File: config.mk
export PLATFORM = asap7
export DESIGN_NAME = sw_pe_param
export DESIGN_NICKNAME = d
export VERILOG_FILES = /design/src/rtl/sw_pe_param.sv
export SDC_FILE = /design/constraint.sdc
export NUM_CORES = 1
export LEC_CHECK = 0
export BUFFER_PORTS_ARGS = -buffer_cell BUFx2_ASAP7_75t_R
export CORE_ASPECT_RATIO = 1.2
export CORE_MARGIN = 1
export CORE_UTILIZATION = 43
export CORNER = TC
export CTS_BUF_LIST = BUFx4_ASAP7_75t_R
export DETAILED_ROUTE_END_ITERATION = 8
export PLACE_DENSITY_LB_ADDON = 0.25
export SLEW_MARGIN = 20
export SYNTH_ARGS = -nofsm -noshare
export SYNTH_HDL_FRONTEND = slang
export SYNTH_SLANG_ARGS = --single-unit
File: constraint.sdc
# times in ps, capacitances in fF
create_clock -name clk -period 2310 [get_ports clk]
set_input_delay 577.5 -clock clk [delete_from_list [all_inputs] [get_ports clk]]
set_output_delay 577.5 -clock clk [all_outputs]
set_load 5 [all_outputs]
File: src/rtl/sw_pe_param.sv
// ============================================================================
//  Module   : sw_pe_param
//  Purpose  : One Smith-Waterman (affine gap) processing element of a linear
//             systolic array. Holds one query symbol, scores each streamed
//             target symbol, and forwards H/F/running-max downstream with a
//             fixed two-cycle latency.
//  Revision : 1.0 - initial release
// ============================================================================
`default_nettype none

module sw_pe_param #(
    parameter int SCORE_W = 12,
    parameter int SYM_W   = 2,
    parameter int COL_W   = 10
) (
    input  logic                       clk,
    input  logic                       rst_n,
    input  logic signed [SCORE_W-1:0]  match_i,
    input  logic signed [SCORE_W-1:0]  mismatch_i,
    input  logic signed [SCORE_W-1:0]  alpha_i,
    input  logic signed [SCORE_W-1:0]  beta_i,
    input  logic                       q_load_i,
    input  logic        [SYM_W-1:0]    q_sym_i,
    input  logic                       in_valid_i,
    input  logic                       in_last_i,
    input  logic        [SYM_W-1:0]    in_sym_i,
    input  logic signed [SCORE_W-1:0]  in_v_i,
    input  logic signed [SCORE_W-1:0]  in_f_i,
    input  logic signed [SCORE_W-1:0]  in_max_i,
    output logic                       out_valid_o,
    output logic                       out_last_o,
    output logic        [SYM_W-1:0]    out_sym_o,
    output logic signed [SCORE_W-1:0]  out_v_o,
    output logic signed [SCORE_W-1:0]  out_f_o,
    output logic signed [SCORE_W-1:0]  out_max_o,
    output logic        [COL_W-1:0]    max_col_o,
    output logic        [1:0]          state_o,
    output logic                       q_err_o
);

    typedef enum logic [1:0] {
        ST_EMPTY  = 2'd0,
        ST_LOADED = 2'd1,
        ST_RUN    = 2'd2
    } state_t;

    localparam logic signed [SCORE_W-1:0] SMAX = {1'b0, {(SCORE_W-1){1'b1}}};
    localparam logic signed [SCORE_W-1:0] SMIN = {1'b1, {(SCORE_W-1){1'b0}}};

    // Add with one guard bit, clamping to the representable range on overflow.
    function automatic logic signed [SCORE_W-1:0] sat_add(
        input logic signed [SCORE_W-1:0] a,
        input logic signed [SCORE_W-1:0] b
    );
        logic signed [SCORE_W:0] sum;
        sum = $signed({a[SCORE_W-1], a}) + $signed({b[SCORE_W-1], b});
        if (sum[SCORE_W] != sum[SCORE_W-1])
            return sum[SCORE_W] ? SMIN : SMAX;
        return sum[SCORE_W-1:0];
    endfunction

    function automatic logic signed [SCORE_W-1:0] smax(
        input logic signed [SCORE_W-1:0] a,
        input logic signed [SCORE_W-1:0] b
    );
        return (a > b) ? a : b;
    endfunction

    state_t                      state_q, state_d;
    logic        [SYM_W-1:0]     q_q, q_d;
    logic                        q_err_q, q_err_d;

    // Per-sequence recurrence state (all zero at sequence start)
    logic signed [SCORE_W-1:0]   diag_q, e_q, hp_q, best_q;
    logic        [COL_W-1:0]     col_q, bestcol_q;

    // Two-stage output pipeline
    logic                        s1_valid_q, s1_last_q, s2_valid_q, s2_last_q;
    logic        [SYM_W-1:0]     s1_sym_q, s2_sym_q;
    logic signed [SCORE_W-1:0]   s1_v_q, s1_f_q, s1_max_q, s2_v_q, s2_f_q, s2_max_q;
    logic        [COL_W-1:0]     s1_col_q, s2_col_q;

    logic                        accept;
    logic signed [SCORE_W-1:0]   w_s, w_f, w_e, w_h, w_max;
    logic                        w_better;
    logic        [COL_W-1:0]     w_maxcol;

    // Next-state, query capture and illegal-load detection
    always_comb begin
        state_d = state_q;
        q_d     = q_q;
        q_err_d = q_err_q;
        case (state_q)
            ST_EMPTY: begin
                if (q_load_i) begin
                    q_d     = q_sym_i;
                    state_d = ST_LOADED;
                end
            end
            ST_LOADED: begin
                if (q_load_i)
                    q_d = q_sym_i;
                if (in_valid_i && !in_last_i)
                    state_d = ST_RUN;
            end
            ST_RUN: begin
                if (q_load_i)
                    q_err_d = 1'b1;
                if (in_valid_i && in_last_i)
                    state_d = ST_LOADED;
            end
            default: state_d = ST_EMPTY;
        endcase
    end

    // Cell score for the current beat; a beat arriving while EMPTY is only forwarded
    always_comb begin
        accept   = in_valid_i && (state_q != ST_EMPTY);
        w_s      = (in_sym_i == q_q) ? match_i : mismatch_i;
        w_f      = smax(sat_add(in_f_i, beta_i), sat_add(in_v_i, alpha_i));
        w_e      = smax(sat_add(e_q, beta_i), sat_add(hp_q, alpha_i));
        w_h      = smax(smax('0, sat_add(diag_q, w_s)), smax(w_e, w_f));
        w_max    = smax(in_max_i, w_h);
        w_better = w_h > best_q;
        w_maxcol = w_better ? col_q : bestcol_q;
    end

    // Control registers
    always_ff @(posedge clk or negedge rst_n) begin
        if (!rst_n) begin
            state_q <= ST_EMPTY;
            q_q     <= '0;
            q_err_q <= 1'b0;
        end else begin
            state_q <= state_d;
            q_q     <= q_d;
            q_err_q <= q_err_d;
        end
    end

    // Recurrence state: advance on accepted beats, clear after the last column
    always_ff @(posedge clk or negedge rst_n) begin
        if (!rst_n) begin
            diag_q    <= '0;
            e_q       <= '0;
            hp_q      <= '0;
            best_q    <= '0;
            col_q     <= '0;
            bestcol_q <= '0;
        end else if (accept) begin
            if (in_last_i) begin
                diag_q    <= '0;
                e_q       <= '0;
                hp_q      <= '0;
                best_q    <= '0;
                col_q     <= '0;
                bestcol_q <= '0;
            end else begin
                diag_q    <= in_v_i;
                e_q       <= w_e;
                hp_q      <= w_h;
                best_q    <= w_better ? w_h : best_q;
                col_q     <= col_q + COL_W'(1);
                bestcol_q <= w_maxcol;
            end
        end
    end

    // Output pipeline: valid always advances, payload holds across bubbles
    always_ff @(posedge clk or negedge rst_n) begin
        if (!rst_n) begin
            s1_valid_q <= 1'b0;
            s1_last_q  <= 1'b0;
            s1_sym_q   <= '0;
            s1_v_q     <= '0;
            s1_f_q     <= '0;
            s1_max_q   <= '0;
            s1_col_q   <= '0;
            s2_valid_q <= 1'b0;
            s2_last_q  <= 1'b0;
            s2_sym_q   <= '0;
            s2_v_q     <= '0;
            s2_f_q     <= '0;
            s2_max_q   <= '0;
            s2_col_q   <= '0;
        end else begin
            s1_valid_q <= in_valid_i;
            if (in_valid_i) begin
                s1_last_q <= in_last_i;
                s1_sym_q  <= in_sym_i;
                s1_v_q    <= accept ? w_h      : in_v_i;
                s1_f_q    <= accept ? w_f      : in_f_i;
                s1_max_q  <= accept ? w_max    : in_max_i;
                s1_col_q  <= accept ? w_maxcol : s1_col_q;
            end
            s2_valid_q <= s1_valid_q;
            if (s1_valid_q) begin
                s2_last_q <= s1_last_q;
                s2_sym_q  <= s1_sym_q;
                s2_v_q    <= s1_v_q;
                s2_f_q    <= s1_f_q;
                s2_max_q  <= s1_max_q;
                s2_col_q  <= s1_col_q;
            end
        end
    end

    assign out_valid_o = s2_valid_q;
    assign out_last_o  = s2_last_q;
    assign out_sym_o   = s2_sym_q;
    assign out_v_o     = s2_v_q;
    assign out_f_o     = s2_f_q;
    assign out_max_o   = s2_max_q;
    assign max_col_o   = s2_col_q;
    assign state_o     = state_q;
    assign q_err_o     = q_err_q;

endmodule

`default_nettype wire

# Word level (Yosys, flattened, before mapping)
# Index checks and enable logic that the tools add are counted.
dict set report classes {
  n_reduce_logical 13
  mux 42
  n_eq_ne 11
  magnitude_cmp 7
  addsub 6
}
# operator n
set ops {}
lappend ops {{$mux 12} 30}
lappend ops {{$gt 12x12->1} 6}
lappend ops {{$add 12x12->13} 5}
lappend ops {{$mux 10} 3}
lappend ops {{$gt 1x12->1 const A} 1}
lappend ops {{$add 10x1->10 const B} 1}
lappend ops {{$reduce_and 2->1} 4}
lappend ops {{$mux 2} 3}
lappend ops {{$ne 2x2->1 const B} 3}
lappend ops {{$pmux 2 s3} 1}
lappend ops {{$mux 1} 5}
lappend ops {{$ne 1x1->1} 5}
lappend ops {{$reduce_bool 2->1} 2}
lappend ops {{$logic_and 1x1->1} 3}
lappend ops {{$reduce_and 3->1} 1}
lappend ops {{$eq 2x1->1 const B} 1}
lappend ops {{$eq 2x2->1} 1}
lappend ops {{$eq 2x2->1 const B} 1}
lappend ops {{$logic_not 2->1} 1}
lappend ops {{$reduce_or 2->1} 1}
lappend ops {{$logic_not 1->1} 1}
dict set report totals {
  inputBits 93
  output_inout_bits 53
  regBits 173
}

# Depth between registers and ports, before layout
dict set report logic_depth {
  ltp_word 13
  depth_mapped 45
  ltp_nobuf 34
}

# Worst setup path after synthesis
# No wires, ideal clock.
dict set report synth_timing {
  path_type {input port to flip-flop}
  from {in beta_i[3]}
  to {reg bestcol_q[7]}
  t_arrival_ps 1968.6
  setup_slack_ps 313.6
  cell_stages 39
  path_buffers 5
  cell_sequence {BUFx3 XOR2x2 AND4x1 AO211x2 AO21x1 MAJx2 MAJx2 FAx1 AND2x2 OR4x1 OA211x2 AND2x2 OR5x1 OR4x1 OA22x2 OA211x2 NOR2x2 AND2x2 [3 not listed] AND4x2 AO221x1 BUFx6f BUFx6f AND3x1 NOR3x1 OR5x1 AOI211x1 AO211x2 AO211x2 XNOR2x2 OR4x1 OR4x1 OA31x2 OA21x2 BUFx6f BUFx12f OAI22x1}
}
dict set report synth_via {
  elab_chain_len 13
}
# element line_no
set synth_rtl {}
lappend synth_rtl {{start: declaration} 21} ;# input logic signed [SCORE_W-1:0] beta_i,
lappend synth_rtl {{$add 12x12->13} 56} ;# sum = $signed({a[SCORE_W-1], a}) + $signed({b[SCORE_W-1], b});
lappend synth_rtl {{$mux 12 / $ne 1x1->1 (equally long branches)} {58, 57}}
lappend synth_rtl {{$mux 12 / $mux 1 (equally long branches)} 57} ;# if (sum[SCORE_W] != sum[SCORE_W-1])
lappend synth_rtl {{$mux 12} 59} ;# return sum[SCORE_W-1:0];
lappend synth_rtl {{$gt 12x12->1} 66} ;# return (a > b) ? a : b;
lappend synth_rtl {{$mux 12} 66}
lappend synth_rtl {{$gt 12x12->1} 66}
lappend synth_rtl {{$mux 12 (*)} 66}
lappend synth_rtl {{$gt 12x12->1} 66}
lappend synth_rtl {{$mux 12 (*)} 66}
lappend synth_rtl {{$gt 12x12->1 (*)} 124} ;# w_better = w_h > best_q;
lappend synth_rtl {{$mux 10 (*)} 125} ;# w_maxcol = w_better ? col_q : bestcol_q;
lappend synth_rtl {{$mux 10 (*)} 151} ;# if (in_last_i) begin
lappend synth_rtl {{end signal: assignment} 164} ;# bestcol_q <= w_maxcol;
lappend synth_rtl {{end: declaration} 75} ;# logic [COL_W-1:0] col_q, bestcol_q;
# Mark *: on every way between the ends. The rest lies on a longest branch, timed or not. The select of a mux whose other input is x is not followed.
# A chain may end at the register's enable or synchronous reset.

# Worst setup path in the final report
dict set report layout_timing {
  from {in beta_i[2]}
  to {reg best_q[1]}
}
dict set report layout_via {
  elab_chain_len 13
}
# element line_no
set layout_rtl {}
lappend layout_rtl {{$add 12x12->13} 56}
lappend layout_rtl {{$mux 12 / $ne 1x1->1 (equally long branches)} {58, 57}}
lappend layout_rtl {{$mux 12 / $mux 1 (equally long branches)} 57}
lappend layout_rtl {{$mux 12} 59}
lappend layout_rtl {{$gt 12x12->1} 66}
lappend layout_rtl {{$mux 12} 66}
lappend layout_rtl {{$gt 12x12->1} 66}
lappend layout_rtl {{$mux 12 (*)} 66}
lappend layout_rtl {{$gt 12x12->1} 66}
lappend layout_rtl {{$mux 12 (*)} 66}
lappend layout_rtl {{$gt 12x12->1} 124}
lappend layout_rtl {{$reduce_bool 2->1 (no source line)} --}
lappend layout_rtl {{$reduce_and 2->1 (no source line)} --}
lappend layout_rtl {{end signal: assignment} 162} ;# best_q <= w_better ? w_h : best_q;
lappend layout_rtl {{end: declaration} 74} ;# logic signed [SCORE_W-1:0] diag_q, e_q, hp_q, best_q;
# Marks and branches as above.

==> impl_metrics.yaml <==
clock_tree:
  clk_pin_slew_ps: 30
  cts_sinks: 171
  cts_root_buf: "BUFx4"
  cts-resized-gates: 0
  cts_made_buffers: 17
  cts_setup_buffers: 0
  cts_tree: "built"
  clk_path_buf_depth: 2
  postCtsHoldBufs: 0
  cts_htree_levels: 4
  clk_latency_ps: 88
logic_synthesis:
  synth_comb_area_leader: "compound AO/OA/AOI/OAI gates"
  synth.area.top_cells: "DFFASRHQNx1 (29%), NAND2x1 (5.2%), OA21x2 (4.8%)"
  ys_types: 50
  synthesis.area_sq_um: 227
  synth-compound-area-share_pct: 32.1
  avgSynthCellArea_sq_um: 0.133
  synth_top_cell_area_share_pct: 28.5
  synth_xor_area_share_pct: 7.87
  ys_ff_latch: 171
  synth-simple-area-share_pct: 20.6
  syn_inst: 1706
  ys_seq_area_share_pct: 28.5
  netlist.top_cell.by_area: "DFFASRHQNx1"
  synth_most_common_cell: "INVx1"
  yosys_most_used_dff: "DFFASRHQNx1"
  synth_adder_area_share_pct: 3.54
  ys_warn_count: 1
  synth_commonest_cells: "INVx1 (185), DFFASRHQNx1 (171), NAND2x1 (134)"
  ys_async_sr_fraction_pct: 100
routing:
  firstDrtPassIters: 6
  drt_iter0_markers: 450
  topRoutingLayerUsed: "M6"
  vias_per_cell: 8.20
  route.vias.total: 17700
  wl_mm: 5.94
  wl_per_cell_um: 2.76
  m4_length_um: 526
  ant_nets: 0
  drc: 0
  wl_m3_mm: 3.15
  wirelength_m2_mm: 2.04
timing:
  post-route-period-util_pct: 94.6
  clock_skew_ps: 9.21
  setup_ws_ps: 126
  final.min_clock_period_ps: 2184
  hold_viol_final: 0
  worst_pin_slew_ps: 214
  tns_ps: 0
  rsz0062_at_grt: "no"
  max_freq_mhz: 458
  drv_slew: 0
  finalSetupViolCount: 0
  relSlewSlack_pct: 33.1
setup_path:
  path_buf_inv: 2
  critPathArrivalTime_ps: 2245
  critPathCaptureType: "register"
  cp_common_cell: "OR4x1"
  crit_fanout: 24
  cp_top_family: "compound AO/OA/AOI/OAI gates"
  crit_type: "input pin to register"
  cp.required_ps: 2371
  slowest_stage: "FAx1"
  slowest_delay_ps: 190
  start_kind: "input pin"
global_route:
  grt_max_degree: 90
  grt_use_total_pct: 11.3
  gr-total-overflow: 0
  grt_pass1_vias: 15600
  grt_pass1_wl_mm: 8.82
min_path:
  hold_class: "register to register"
floorplanning:
  die_x_um: 23.0
  initial_core_util_pct: 43.2
  die_h_um: 27.2
  placementRows: 93
  core_area_sq_um: 526
  die_area_sq_um: 625
  io_pins: 146
place:
  pre_cts_ws_ps: 60.6
  dp_hpwl_mm: 4.75
  post-place-cells: 2121
  post_dp_cell_area_sq_um: 244
  port_buffers: 145
  gp_congestion: 0.664
final_layout:
  fin_nets: 2062
  diodes: 0
  fin_cells: 2153
  final_area_sq_um: 248
  area_growth_pct: 8.98
  layout-drive-gt1-share_pct: 34.3
flow_run:
  drv_cap: 0
outcome:
  outcome: "complete, no violations"
## logic make-up after synthesis
| group | after synthesis |
|---|---|
| AOI/OAI and AO/OA | 578 |
| and+or+nand+nor | 503 |
| buffers and inverters | 289 |
| DFF | 171 |
| xor gates and xnor gates | 111 |
| adders and majority gates | 53 |
| other | 1 |
## flip-flops by register name (all words and copies together) (netlist names), 10 cells and up
name and cells:
out_f_o 12, e_q 12, s1_v_q 12, s1_f_q 12, out_max_o 12, s1_max_q 12
out_v_o 12, s1_col_q 10, bestcol_q 10, hp_q 11, best_q 11, diag_q 12
max_col_o 10, col_q 10
## worst register-to-register path, delay by kind of cell, from the launching register on
family | cells | stage delay, ps
AO/OA/AOI/OAI | 16 | 788
adder cells (fa/ha/maj) | 3 | 258
XOR/XNOR | 3 | 129
AND/OR/NAND/NOR | 11 | 425
flip-flops | 1 | 67
buffers and inverters | 2 | 68
## stage by stage
step | util, % | hold WS [ps]
global route | 47.1 | 57.8
floorplan | - | 55.3
CTS | 47.1 | 56.5
finish | 47.1 | 56.4
global placement | 46.4 | 57.5
detailed placement | 46.4 | 57.3
## cells in the final DEF, fill, tap and decap left out, types with 48 or more instances in the layout
master / count
AO21x1: 105
INVx1: 184
DFFASRHQNx1: 171
NAND2x1: 134
OR3x1: 48
OA21x2: 108
TIEHIx1: 171
XNOR2x2: 68
AND3x1: 83
AND2x2: 68
BUFx2: 144
## final timing paths
path / start / cells after the start / endpoint / slack (ps)
max: beta_i[2] / 35 / best_q[1]$_DFFE_PN0P_ / 126
min: bestcol_q[4]$_DFFE_PN0P_ / 1 / bestcol_q[4]$_DFFE_PN0P_ / 56
max reg2reg: e_q[2]$_DFFE_PN0P_ / 35 / best_q[1]$_DFFE_PN0P_ / 551
min reg2reg: bestcol_q[4]$_DFFE_PN0P_ / 1 / bestcol_q[4]$_DFFE_PN0P_ / 56
max in group asynchronous: rst_n / 2 / diag_q[7]$_DFFE_PN0P_ / 1629
min in group asynchronous: rst_n / 1 / out_max_o[10]$_DFFE_PN0P_ / 512
## layout make-up
type,count,area (sq um)
Timing Repair Buffer,161,12.1
Clock inverter,14,2.01
Tap cell,186,5.42
Sequential cell,171,64.8
Inverter,187,8.22
Tie cell,171,7.48
Multi-Input combinational cell,1245,146
Clock buffer,18,1.84
Fill cell,2768,278
## per-layer routing
layer,GRT usage (%),vias up
M7,0,-
M6,0,0
M5,3.00,2
M4,2.10,155
M3,24.9,1118
M2,24.8,9959
M1,-,6419
Power is left out: the tool's default activity adds up to more than one toggle a clock period on the data nets, which glitch-free logic cannot reach.
